### config.mk
export PLATFORM = asap7
export DESIGN_NAME = uart_tx
export DESIGN_NICKNAME = d
export VERILOG_FILES = /design/src/rtl/uart_tx.sv
export SDC_FILE = /design/constraint.sdc
export NUM_CORES = 1
export LEC_CHECK = 0
export BUFFER_PORTS_ARGS = -buffer_cell BUFx2_ASAP7_75t_R
export CAP_MARGIN = 5
export CORE_MARGIN = 1.2
export CORE_UTILIZATION = 51
export CORNER = BC
export DETAILED_ROUTE_END_ITERATION = 8
export PLACE_DENSITY = 0.76
export SETUP_SLACK_MARGIN = 30.0
export SLEW_MARGIN = 10
export SYNTH_ARGS = -nofsm -noshare
export SYNTH_HDL_FRONTEND = slang
export SYNTH_SLANG_ARGS = --single-unit
### constraint.sdc
# times in ps, capacitances in fF
create_clock -name CLK_TX -period 140 [get_ports CLK_TX]
set_input_delay 14 -clock CLK_TX [delete_from_list [all_inputs] [get_ports CLK_TX]]
set_output_delay 14 -clock CLK_TX [all_outputs]
set_load 2 [all_outputs]
### src/rtl/uart_tx.sv
// UART transmitter: start bit, LSB-first data, optional even/odd parity, stop bit.
// One bit per clock; TX_OUT and Busy are registered and reflect the state being entered.
module uart_tx #(
    parameter int unsigned width = 8
) (
    input  logic             CLK_TX,
    input  logic             RST_TX,
    input  logic [width-1:0] P_DATA_TX,
    input  logic             DATA_VALID_TX,
    input  logic             PAR_EN,
    input  logic             PAR_TYP,
    output logic             TX_OUT,
    output logic             Busy
);

    localparam int unsigned idx_w = (width > 1) ? $clog2(width) : 1;
    localparam logic [idx_w-1:0] last_idx = idx_w'(width - 1);

    typedef enum logic [2:0] {
        IDLE,
        START,
        DATA,
        PARITY,
        STOP
    } state_t;

    state_t           state, state_nxt;
    logic [idx_w-1:0] idx, idx_nxt;
    logic [width-1:0] data_r, data_nxt;
    logic             par_en_r, par_en_nxt;
    logic             par_typ_r, par_typ_nxt;
    logic             tx_nxt, busy_nxt;
    logic             parity_bit_c;

    // Odd parity is the complement of the even parity bit.
    assign parity_bit_c = (^data_r) ^ par_typ_r;

    // State, frame capture and registered outputs.
    always_ff @(posedge CLK_TX or posedge RST_TX) begin
        if (RST_TX) begin
            state     <= IDLE;
            idx       <= '0;
            data_r    <= '0;
            par_en_r  <= 1'b0;
            par_typ_r <= 1'b0;
            TX_OUT    <= 1'b1;
            Busy      <= 1'b0;
        end else begin
            state     <= state_nxt;
            idx       <= idx_nxt;
            data_r    <= data_nxt;
            par_en_r  <= par_en_nxt;
            par_typ_r <= par_typ_nxt;
            TX_OUT    <= tx_nxt;
            Busy      <= busy_nxt;
        end
    end

    // Next state and the line value for the bit about to be driven.
    always_comb begin
        state_nxt   = state;
        idx_nxt     = idx;
        data_nxt    = data_r;
        par_en_nxt  = par_en_r;
        par_typ_nxt = par_typ_r;
        tx_nxt      = 1'b1;
        busy_nxt    = 1'b0;

        case (state)
            // The stop cycle ends at the same edge that may accept the next frame.
            IDLE, STOP: begin
                if (DATA_VALID_TX) begin
                    state_nxt   = START;
                    idx_nxt     = '0;
                    data_nxt    = P_DATA_TX;
                    par_en_nxt  = PAR_EN;
                    par_typ_nxt = PAR_TYP;
                    tx_nxt      = 1'b0;
                    busy_nxt    = 1'b1;
                end else begin
                    state_nxt = IDLE;
                end
            end
            START: begin
                state_nxt = DATA;
                idx_nxt   = '0;
                tx_nxt    = data_r[0];
                busy_nxt  = 1'b1;
            end
            DATA: begin
                busy_nxt = 1'b1;
                if (idx == last_idx) begin
                    if (par_en_r) begin
                        state_nxt = PARITY;
                        tx_nxt    = parity_bit_c;
                    end else begin
                        state_nxt = STOP;
                    end
                end else begin
                    idx_nxt = idx + idx_w'(1);
                    tx_nxt  = data_r[idx_nxt];
                end
            end
            PARITY: begin
                state_nxt = STOP;
                busy_nxt  = 1'b1;
            end
            default: state_nxt = IDLE;
        endcase
    end

endmodule

==> results of run 1 <==
## sequential cells by signal (all words and copies together), names as in the netlist
name / flops
Busy: 1
idx: 3
par_typ_r: 1
TX_OUT: 1
par_en_r: 1
state: 3
data_r: 8
## stage by stage
stage / worst slack (ps) / power [mW] / hold WS (ps) / utilization [%]
floorplan: -17.9 / 1.14 / 18.9 / -
detailed placement: -20.1 / 1.33 / 28.0 / 71.0
CTS: -21.4 / 1.49 / 2.12 / 76.8
finish: -22.4 / 1.56 / 1.24 / 79.1
global placement: -17.5 / 1.31 / 26.8 / 71.0
global route: -26.3 / 1.61 / 0.733 / 79.1
## power by group through the flow
stage / clock network [mW] / logic [mW] / registers, mW
after global placement: 0 / 0.898 / 0.412
after detailed placement: 0 / 0.914 / 0.413
final: 0.125 / 1.03 / 0.408
after global routing: 0.131 / 1.06 / 0.416
after CTS: 0.124 / 0.963 / 0.407
after floorplan: 0 / 0.735 / 0.403
## path summary, 6_finish.rpt
path / start / to / slack, ps
min in group CLK_TX: P_DATA_TX[7] / data_r[7] / 3
setup / recovery: idx[0] / TX_OUT / -22
setup reg to reg: idx[0] / TX_OUT / -22
max in group asynchronous: RST_TX / data_r[1] / 93
hold reg to reg: idx[1] / idx[1] / 55
hold / removal: RST_TX / idx[2] / 1
## per-layer routing
layer / global-route usage [%] / part of all wire (%) / routed length, um / vias to the layer above
M3: 15.3 / 57 / 186 / 50
M1: - / - / - / 451
M6: 0 / 0 / 0 / 0
M5: 0.910 / 2.1 / 7 / 0
M7: 0 / 0 / 0 / -
M4: 2.05 / 7.6 / 25 / 11
M2: 12.3 / 33 / 107 / 652
## cell families after synthesis
kind of cell / count (synthesis) / synth area share [%]
DFF: 18 / 44.1
and+or+nand+nor: 30 / 18.2
other: 1 / 0.283
AOI/OAI and AO/OA: 31 / 22.6
buffers and inverters: 13 / 6.31
xor gates and xnor gates: 8 / 8.48
## layout make-up
cell class	instances	area share, %
Multi-Input combinational cell	69	36.6
Sequential cell	18	30.9
Timing Repair Buffer	53	20.8
Tap cell	38	5.01
Tie cell	18	3.56
Clock buffer	4	1.78
Inverter	7	1.45
## cells in the mapped netlist
cell type / count
DFFASRHQNx1: 18
OA21x2: 15
NAND2x1: 14
INVx1: 7
NOR2x1: 5
XNOR2x2: 5
AO21x1: 4
AND2x2: 3
AND3x1: 3
BUFx6f: 3
OAI21x1: 3
AOI22x1: 2
BUFx2: 2
OR3x2: 2
XNOR2x1: 2
AO21x2: 1
AO222x2: 1
AOI211x1: 1
AOI21x1: 1
BUFx3: 1
NAND3x1: 1
OA211x2: 1
OA22x2: 1
OAI22x1: 1
OR2x6: 1
OR3x1: 1
TIEHIx1: 1
XOR2x2: 1
## tightest hold or removal path, cell delays in order
cell	delay, ps
BUFx2	10
BUFx2	12
INVx1	25
## what timing repair did
action | in CTS | in global routing
hold buffers | 11 | 0
pin swaps | 5 | 2
endpoints found under the hold margin | 18 | 0
gates cloned | 1 | 1
setup buffers | 2 | 1
setup endpoints to repair | 19 | 20
gates resized for setup | 7 | 10
==> impl_metrics.toml, run 1 <==
[outcome]
run_status = "complete, but fails checks"
failed_checks = "setup timing"

[global_route]
first_global_vias = 1103
largest_net_degree_at_the_start_of_global_routing = 12
grt_first_pass_wirelength_um = 502
grt_overflow = 0
grt_use_total_pct = 6.38

[cells_and_area]
layoutNonFillerInstCount = 207
area.sequential_um2 = 6.82
final_layout_size_suffix_gt1_share_pct = 57.4
antenna_cells_inserted = 0
multi_input_comb_area_um2 = 8.09
area_growth_syn_to_layout_pct = 43.0
final_nets = 183
final_cell_mix = "BUFx2, BUFx3, DFFASRHQNx1, TIEHIx1, OA21x2"
final_design_area_no_fill_um2 = 22.1
final_common_cell = "BUFx2"
num-fill-cells = 122

[cts]
root_cell_of_the_clock_tree = "BUFx2"
ctsLongestPathBuffers = 2
htree_levels = 1
cts-buffers-inserted = 3
cts_sinks = 18
clkTransAtPathRegs_ps = 26
clock_latency_ps = 34
cts_tree = "built"

[timing]
tightest_slew_ps = 63.4
max_clock_freq_ghz = 6.16
hold_viol = 0
finalCritPeriodShare_pct = 116
finClkSkew_ps = 3.52
setup_total_negative_slack_ps = -231
slew_headroom_pct = 80.2
setup_slack_ps = -22.4
grt_setup_unrepaired = "yes"
layout_min_cycle_time_ps = 162
setup_viol_count_final = 17
final_max_slew_viol_count = 0

[place]
place_congestion = 0.464
detailedPlacementHpwl_um = 215
dp_cells = 187
port-buffer-count = 14
postPlaceCellArea_um2 = 19.9

[yosys]
synth_largest_type_area_fraction_pct = 44.1
syn-mean-instance-area_um2 = 0.153
synth-seq-area-share_pct = 44.1
synthesis.area_um2 = 15.5
postSynthCellCount = 101
synth.top_cells.by_area = "DFFASRHQNx1, OA21x2, NAND2x1, XNOR2x2, BUFx6f"
yosys_warnings = 1
synth_area_leader_cell = "DFFASRHQNx1"
synth-seq-cells = 18
synth_cell_types = 28

[pwr]
switching_share_pct = 36.2
pd_cells_nw_per_um2 = 70600
clkPwrFrac_pct = 8.0
cell_internal_pwr_mw = 0.996
total_switching_power_mw = 0.565
seq_power_share_pct = 26.2
peakVddDrop_uv = 33000
power.share.combinational_pct = 65.8
static-leakage-power_nw = 12.7

[floorplanning]
floorplan.io_pins = 15
initial_cell_density_of_the_core_pct = 55.3
die_area_um2 = 62.5
fp-row-count = 19
floorplan.die.width_um = 7.91
core_um2 = 28.0
dieHeight_um = 7.91

[route]
route.detailed.wl_per_inst_um = 1.58
drt-pass1-iter-count = 2
drc = 0
drtIter0Drc = 19
num_vias = 1164
drtAntennaViolNets = 0
totalWireLength_um = 327
routed_via_density = 5.62

[setup_path]
timing.critical_path.arrival_ps = 197
critical_path.cell_chain = "NAND2x1, OA22x2, AOI211x1, AO222x2, AO21x2"
timing.critical_path.slowest_cell_delay_ps = 60
critical_path_class = "register to register"
critical_path_peak_fanout = 5
path_delay_family = "compound AO/OA/AOI/OAI gates"
cp_num_cells = 5
r2r_cells = 5
worstSetupStartpointType = "register"
timing.critical_path.to_type = "register"
cp.buffers_inverters = 0
required_ps = 175
critical_path.slowest_cell = "DFFASRHQNx1"

[job]
max_cap_violations = 0

[hold_path]
hp-class = "input pin to async pin"
Note: power is estimated with default switching activity, not from simulation.
==> run 2, diff against run 1 <==
--- a/config.mk
+++ b/config.mk
@@ -8,10 +8,10 @@
 export BUFFER_PORTS_ARGS = -buffer_cell BUFx2_ASAP7_75t_R
 export CAP_MARGIN = 5
 export CORE_MARGIN = 1.2
-export CORE_UTILIZATION = 51
+export CORE_UTILIZATION = 55
 export CORNER = BC
 export DETAILED_ROUTE_END_ITERATION = 8
-export PLACE_DENSITY = 0.76
+export PLACE_DENSITY = 0.78
 export SETUP_SLACK_MARGIN = 30.0
 export SLEW_MARGIN = 10
 export SYNTH_ARGS = -nofsm -noshare
==> constraint.sdc (replaced) <==
# times in ps, capacitances in fF
create_clock -name CLK_TX -period 175 [get_ports CLK_TX]
set_input_delay 17.5 -clock CLK_TX [delete_from_list [all_inputs] [get_ports CLK_TX]]
set_output_delay 17.5 -clock CLK_TX [all_outputs]
set_load 2 [all_outputs]
==> impl_metrics.toml, run 2 (synthesis gave the netlist of run 1 again) <==
[pwr]
peakVddDrop_uv = 22900
pd_cells_nw_per_um2 = 55400
static-leakage-power_nw = 11.9

[floorplanning]
die_area_um2 = 59.3
floorplan.die.width_um = 7.70
initial_cell_density_of_the_core_pct = 57.6
floorplan.io_pins = 15
dieHeight_um = 7.70
fp-row-count = 19
core_um2 = 26.9

[global_route]
first_global_vias = 1092
grt_first_pass_wirelength_um = 470
largest_net_degree_at_the_start_of_global_routing = 11
grt_use_total_pct = 6.33
grt_overflow = 0

[route]
drt-pass1-iter-count = 2
route.detailed.wl_per_inst_um = 1.44
drtIter0Drc = 11
drc = 0
totalWireLength_um = 284
routed_via_density = 5.59
num_vias = 1101
drtAntennaViolNets = 0

[setup_path]
crit-reg2reg-capture = "TX_OUT"
worstSetupStartpointType = "register"
timing.critical_path.arrival_ps = 198
timing.critical_path.to_type = "register"
ff2ff_setup_slack_ps = 8
cp.buffers_inverters = 0
timing.critical_path.slowest_cell_delay_ps = 61
critical_path_peak_fanout = 6
critical_path.slowest_cell = "DFFASRHQNx1"
path_delay_family = "compound AO/OA/AOI/OAI gates"
required_ps = 206
r2r_cells = 5
worst_r2r_startpoint = "idx[0]"
critical_path.cell_chain = "OR2x6, OA22x2, AOI211x1, AO222x2, AO21x2"
critical_path_class = "register to register"

[place]
detailedPlacementHpwl_um = 204
place_congestion = 0.467
port-buffer-count = 14
postPlaceCellArea_um2 = 18.5
setup_slack_at_placement_ps = 3.99

[timing]
finClkSkew_ps = 2.65
whs_ps = 4.53
grt_setup_unrepaired = "yes"
finalCritPeriodShare_pct = 95.5
max_clock_freq_ghz = 5.99
final_max_slew_viol_count = 0
hold_viol = 0
tightest_slew_ps = 56.6
setup_viol_count_final = 0
slew_headroom_pct = 82.3
layout_min_cycle_time_ps = 167
setup_slack_ps = 7.95
setup_total_negative_slack_ps = 0

[cts]
clock_latency_ps = 33
cts-buffers-inserted = 3
ctsLongestPathBuffers = 2
clkTransAtPathRegs_ps = 23
htree_levels = 1
root_cell_of_the_clock_tree = "BUFx2"
cts_sinks = 18
cts_tree = "built"

[outcome]
run_status = "complete, no violations"

[cells_and_area]
final_nets = 173
final_cell_mix = "BUFx2, DFFASRHQNx1, TIEHIx1"
largest_reg_flops = 8
postLayoutCoreUtil_pct = 78.8
final_layout_size_suffix_gt1_share_pct = 50.3
final_common_cell = "BUFx2"
reg.largest.list = "data_r x8, idx x3, state x3"
final_design_area_no_fill_um2 = 21.2
area_growth_syn_to_layout_pct = 36.9
antenna_cells_inserted = 0
regMostFlops = "data_r"

[job]
max_cap_violations = 0

[hold_path]
hp-class = "input pin to async pin"
==> run 2: cell count changes in the layout (fill, tap and decap cells not counted), sizes merged <==
cell,previous run,this run
BUF,57,47
==> run 2: through the flow <==
| stage | cells | power [mW] |
|---|---|---|
| after floorplan | 118 | 0.907 |
| after global placement | 173 | 0.971 |
| after detailed placement | 173 | 0.981 |
| after CTS | 196 | 1.15 |
| after global routing | 197 | 1.21 |
| final | 197 | 1.17 |
==> run 2: power breakdown <==
part	total, mW	switching (mW)	internal, mW
sequential	0.325	0.0710	0.254
combinational	0.751	0.299	0.451
clock	0.0971	0.0482	0.0489
==> run 2: worst max path at each step <==
stage,from,end,slack (ps),cells after the start
after floorplan,data_r[4],TX_OUT,17,5
after global placement,idx[1],TX_OUT,8,5
after detailed placement,idx[1],TX_OUT,4,5
after CTS,idx[0],TX_OUT,8,5
after global routing,idx[0],TX_OUT,3,5
final,idx[0],TX_OUT,8,5
==> run 2: final cells by class <==
type                    instances  area [um2]
fillers                       108        5.70
well taps                      38        1.11
multi-input cells              69        7.81
inverters                       7       0.321
tie cells                      18       0.787
repair buffers                 43        3.92
flip-flops and latches         18        6.82
clock buffers                   4       0.394
==> run 2: metal layers <==
layer | up-vias | GRT usage (%) | wire length, um
M7 | - | 0 | 0
M6 | 0 | 0 | 0
M5 | 0 | 1.81 | 7
M4 | 11 | 1.77 | 21
M3 | 56 | 14.6 | 159
M2 | 605 | 12.2 | 95
M1 | 429 | - | -
==> run 2: worst min-delay path, stage by stage <==
cell and delay [ps]:
BUFx2 10, BUFx2 12, INVx1 23
==> run 2: timing repair <==
item,4_1_cts,5_1_grt
pin swaps,4,1
cloned,2,1
endpoints found under the hold margin,17,0
gates resized for setup,8,5
hold buffers,11,0
endpoints found under the setup margin,17,17
setup buffers,6,0
==> run 3, diff against run 2 <==
--- a/config.mk
+++ b/config.mk
@@ -5,13 +5,14 @@
 export SDC_FILE = /design/constraint.sdc
 export NUM_CORES = 1
 export LEC_CHECK = 0
+export ABC_CLOCK_PERIOD_IN_PS = 175
 export BUFFER_PORTS_ARGS = -buffer_cell BUFx2_ASAP7_75t_R
 export CAP_MARGIN = 5
 export CORE_MARGIN = 1.2
-export CORE_UTILIZATION = 55
+export CORE_UTILIZATION = 47
 export CORNER = BC
 export DETAILED_ROUTE_END_ITERATION = 8
-export PLACE_DENSITY = 0.78
+export PLACE_DENSITY = 0.68
 export SETUP_SLACK_MARGIN = 30.0
 export SLEW_MARGIN = 10
 export SYNTH_ARGS = -nofsm -noshare
==> impl_metrics.toml, run 3 (synthesis gave the netlist of run 1 again) <==
[global_route]
grt_use_total_pct = 5.19
grt_first_pass_wirelength_um = 448
largest_net_degree_at_the_start_of_global_routing = 12
grt_overflow = 0
first_global_vias = 1078

[route]
drc = 0
drtAntennaViolNets = 0
totalWireLength_um = 272
drt-pass1-iter-count = 3
route.detailed.wl_per_inst_um = 1.35
drtIter0Drc = 38
routed_via_density = 5.28
num_vias = 1066

[place]
detailedPlacementHpwl_um = 186
port-buffer-count = 14
place_congestion = 0.452
setup_slack_at_placement_ps = 10.6
postPlaceCellArea_um2 = 18.4

[cells_and_area]
largest_reg_flops = 8
final_layout_size_suffix_gt1_share_pct = 53.7
area_growth_syn_to_layout_pct = 41.6
final_cell_mix = "BUFx2, DFFASRHQNx1, TIEHIx1"
final_nets = 177
reg.largest.list = "data_r x8, idx x3, state x3"
final_design_area_no_fill_um2 = 21.9
antenna_cells_inserted = 0
regMostFlops = "data_r"
final_common_cell = "BUFx2"

[setup_path]
critical_path_peak_fanout = 3
timing.critical_path.to_type = "register"
required_ps = 196
critical_path_class = "register to register"
critical_path.slowest_cell = "DFFASRHQNx1"
path_delay_family = "XOR/XNOR gates"
worstSetupStartpointType = "register"
critical_path.cell_chain = "XNOR2x2, XNOR2x1, XNOR2x1, XNOR2x2, AO21x2"
cp.buffers_inverters = 0
timing.critical_path.arrival_ps = 183
timing.critical_path.slowest_cell_delay_ps = 51
ff2ff_setup_slack_ps = 13

[pwr]
pd_cells_nw_per_um2 = 54400
peakVddDrop_uv = 26900
static-leakage-power_nw = 12.8

[outcome]
run_status = "complete, no violations"

[cts]
root_cell_of_the_clock_tree = "BUFx2"
cts_sinks = 18
ctsLongestPathBuffers = 2
cts-buffers-inserted = 3
clock_latency_ps = 32
cts_tree = "built"
clkTransAtPathRegs_ps = 22
htree_levels = 1

[job]
max_cap_violations = 0

[timing]
setup_slack_ps = 12.8
grt_setup_unrepaired = "yes"
setup_viol_count_final = 0
final_max_slew_viol_count = 0
layout_min_cycle_time_ps = 162
setup_total_negative_slack_ps = 0
finalCritPeriodShare_pct = 92.7
slew_headroom_pct = 80.5
hold_viol = 0
finClkSkew_ps = 2.14
tightest_slew_ps = 62.5
max_clock_freq_ghz = 6.16

[floorplanning]
initial_cell_density_of_the_core_pct = 50.5
die_area_um2 = 66.2
floorplan.io_pins = 15
fp-row-count = 20
core_um2 = 30.6
floorplan.die.width_um = 8.14
dieHeight_um = 8.14

[hold_path]
hp-class = "input pin to register"
[run 3: cell count changes in the layout (fill, tap and decap cells not counted)]
cell	before	now
BUFx6f	6	10
NAND2x1	14	11
NAND2x2	0	3
BUFx3	11	10
BUFx4f	0	1
BUFx8	1	0
NOR2x1	5	4
NOR2x2	0	1
[run 3: final cells by class]
| type | instances | area [um2] |
|---|---|---|
| Timing Repair Buffer | 47 | 4.53 |
| Multi-Input combinational cell | 69 | 8.05 |
| Inverter | 7 | 0.321 |
| Tie cell | 18 | 0.787 |
| Sequential cell | 18 | 6.82 |
| Clock buffer | 3 | 0.219 |
| Fill cell | 139 | 8.72 |
| Tap cell | 40 | 1.17 |
[run 3: per-stage QoR]
stage / power, mW / hold slack (ps) / utilization (%) / std cells
final: 1.19 / 1.81 / 71.5 / 202
after global routing: 1.24 / 1.33 / 71.5 / 202
after floorplan: 0.907 / 22.4 / - / 118
after CTS: 1.11 / 6.29 / 67.0 / 195
after detailed placement: 0.971 / 31.4 / 60.2 / 174
after global placement: 0.965 / 30.8 / 60.2 / 174
[run 3: worst paths after layout]
path / start / end / depth (start not counted)
worst max-delay path: data_r[7] / TX_OUT / 5
worst min-delay path: DATA_VALID_TX / Busy / 3
worst max register to register: data_r[7] / TX_OUT / 5
worst min register to register: state[2] / state[2] / 1
max in group asynchronous: RST_TX / data_r[6] / 4
min in group asynchronous: RST_TX / state[2] / 3
[run 3: timing repair]
| action | 4_1_cts | 5_1_grt |
|---|---|---|
| endpoints found under the setup margin | 17 | 11 |
| hold buffers | 11 | 0 |
| pin swaps | 7 | 7 |
| setup buffers | 5 | 6 |
| gates resized for setup | 8 | 15 |
| cloned | 2 | 1 |
| endpoints found under the hold margin | 18 | 0 |
[run 3: where the power goes]
part	switching [mW]	leakage (nW)	total [mW]	internal (mW)
Combinational	0.312	10.5	0.799	0.487
Sequential	0.0682	2.12	0.323	0.254
Clock	0.0455	0.130	0.0690	0.0235
Total	0.426	12.8	1.19	0.765
[run 3: worst register-to-register path: stages (launching register included)]
cell	delay, ps
DFFASRHQNx1	51
XNOR2x2	27
XNOR2x1	18
XNOR2x1	19
XNOR2x2	22
AO21x2	14
[run 3: layer usage]
metal  global-route usage [%]  vias to the layer above  routed length (um)
M1                          -                      437                   -
M2                       10.3                      578                 101
M3                       11.2                       40                 144
M4                       1.83                       11                  18
M5                       1.81                        0                   8
M6                          0                        0                   0
M7                          0                        -                   0
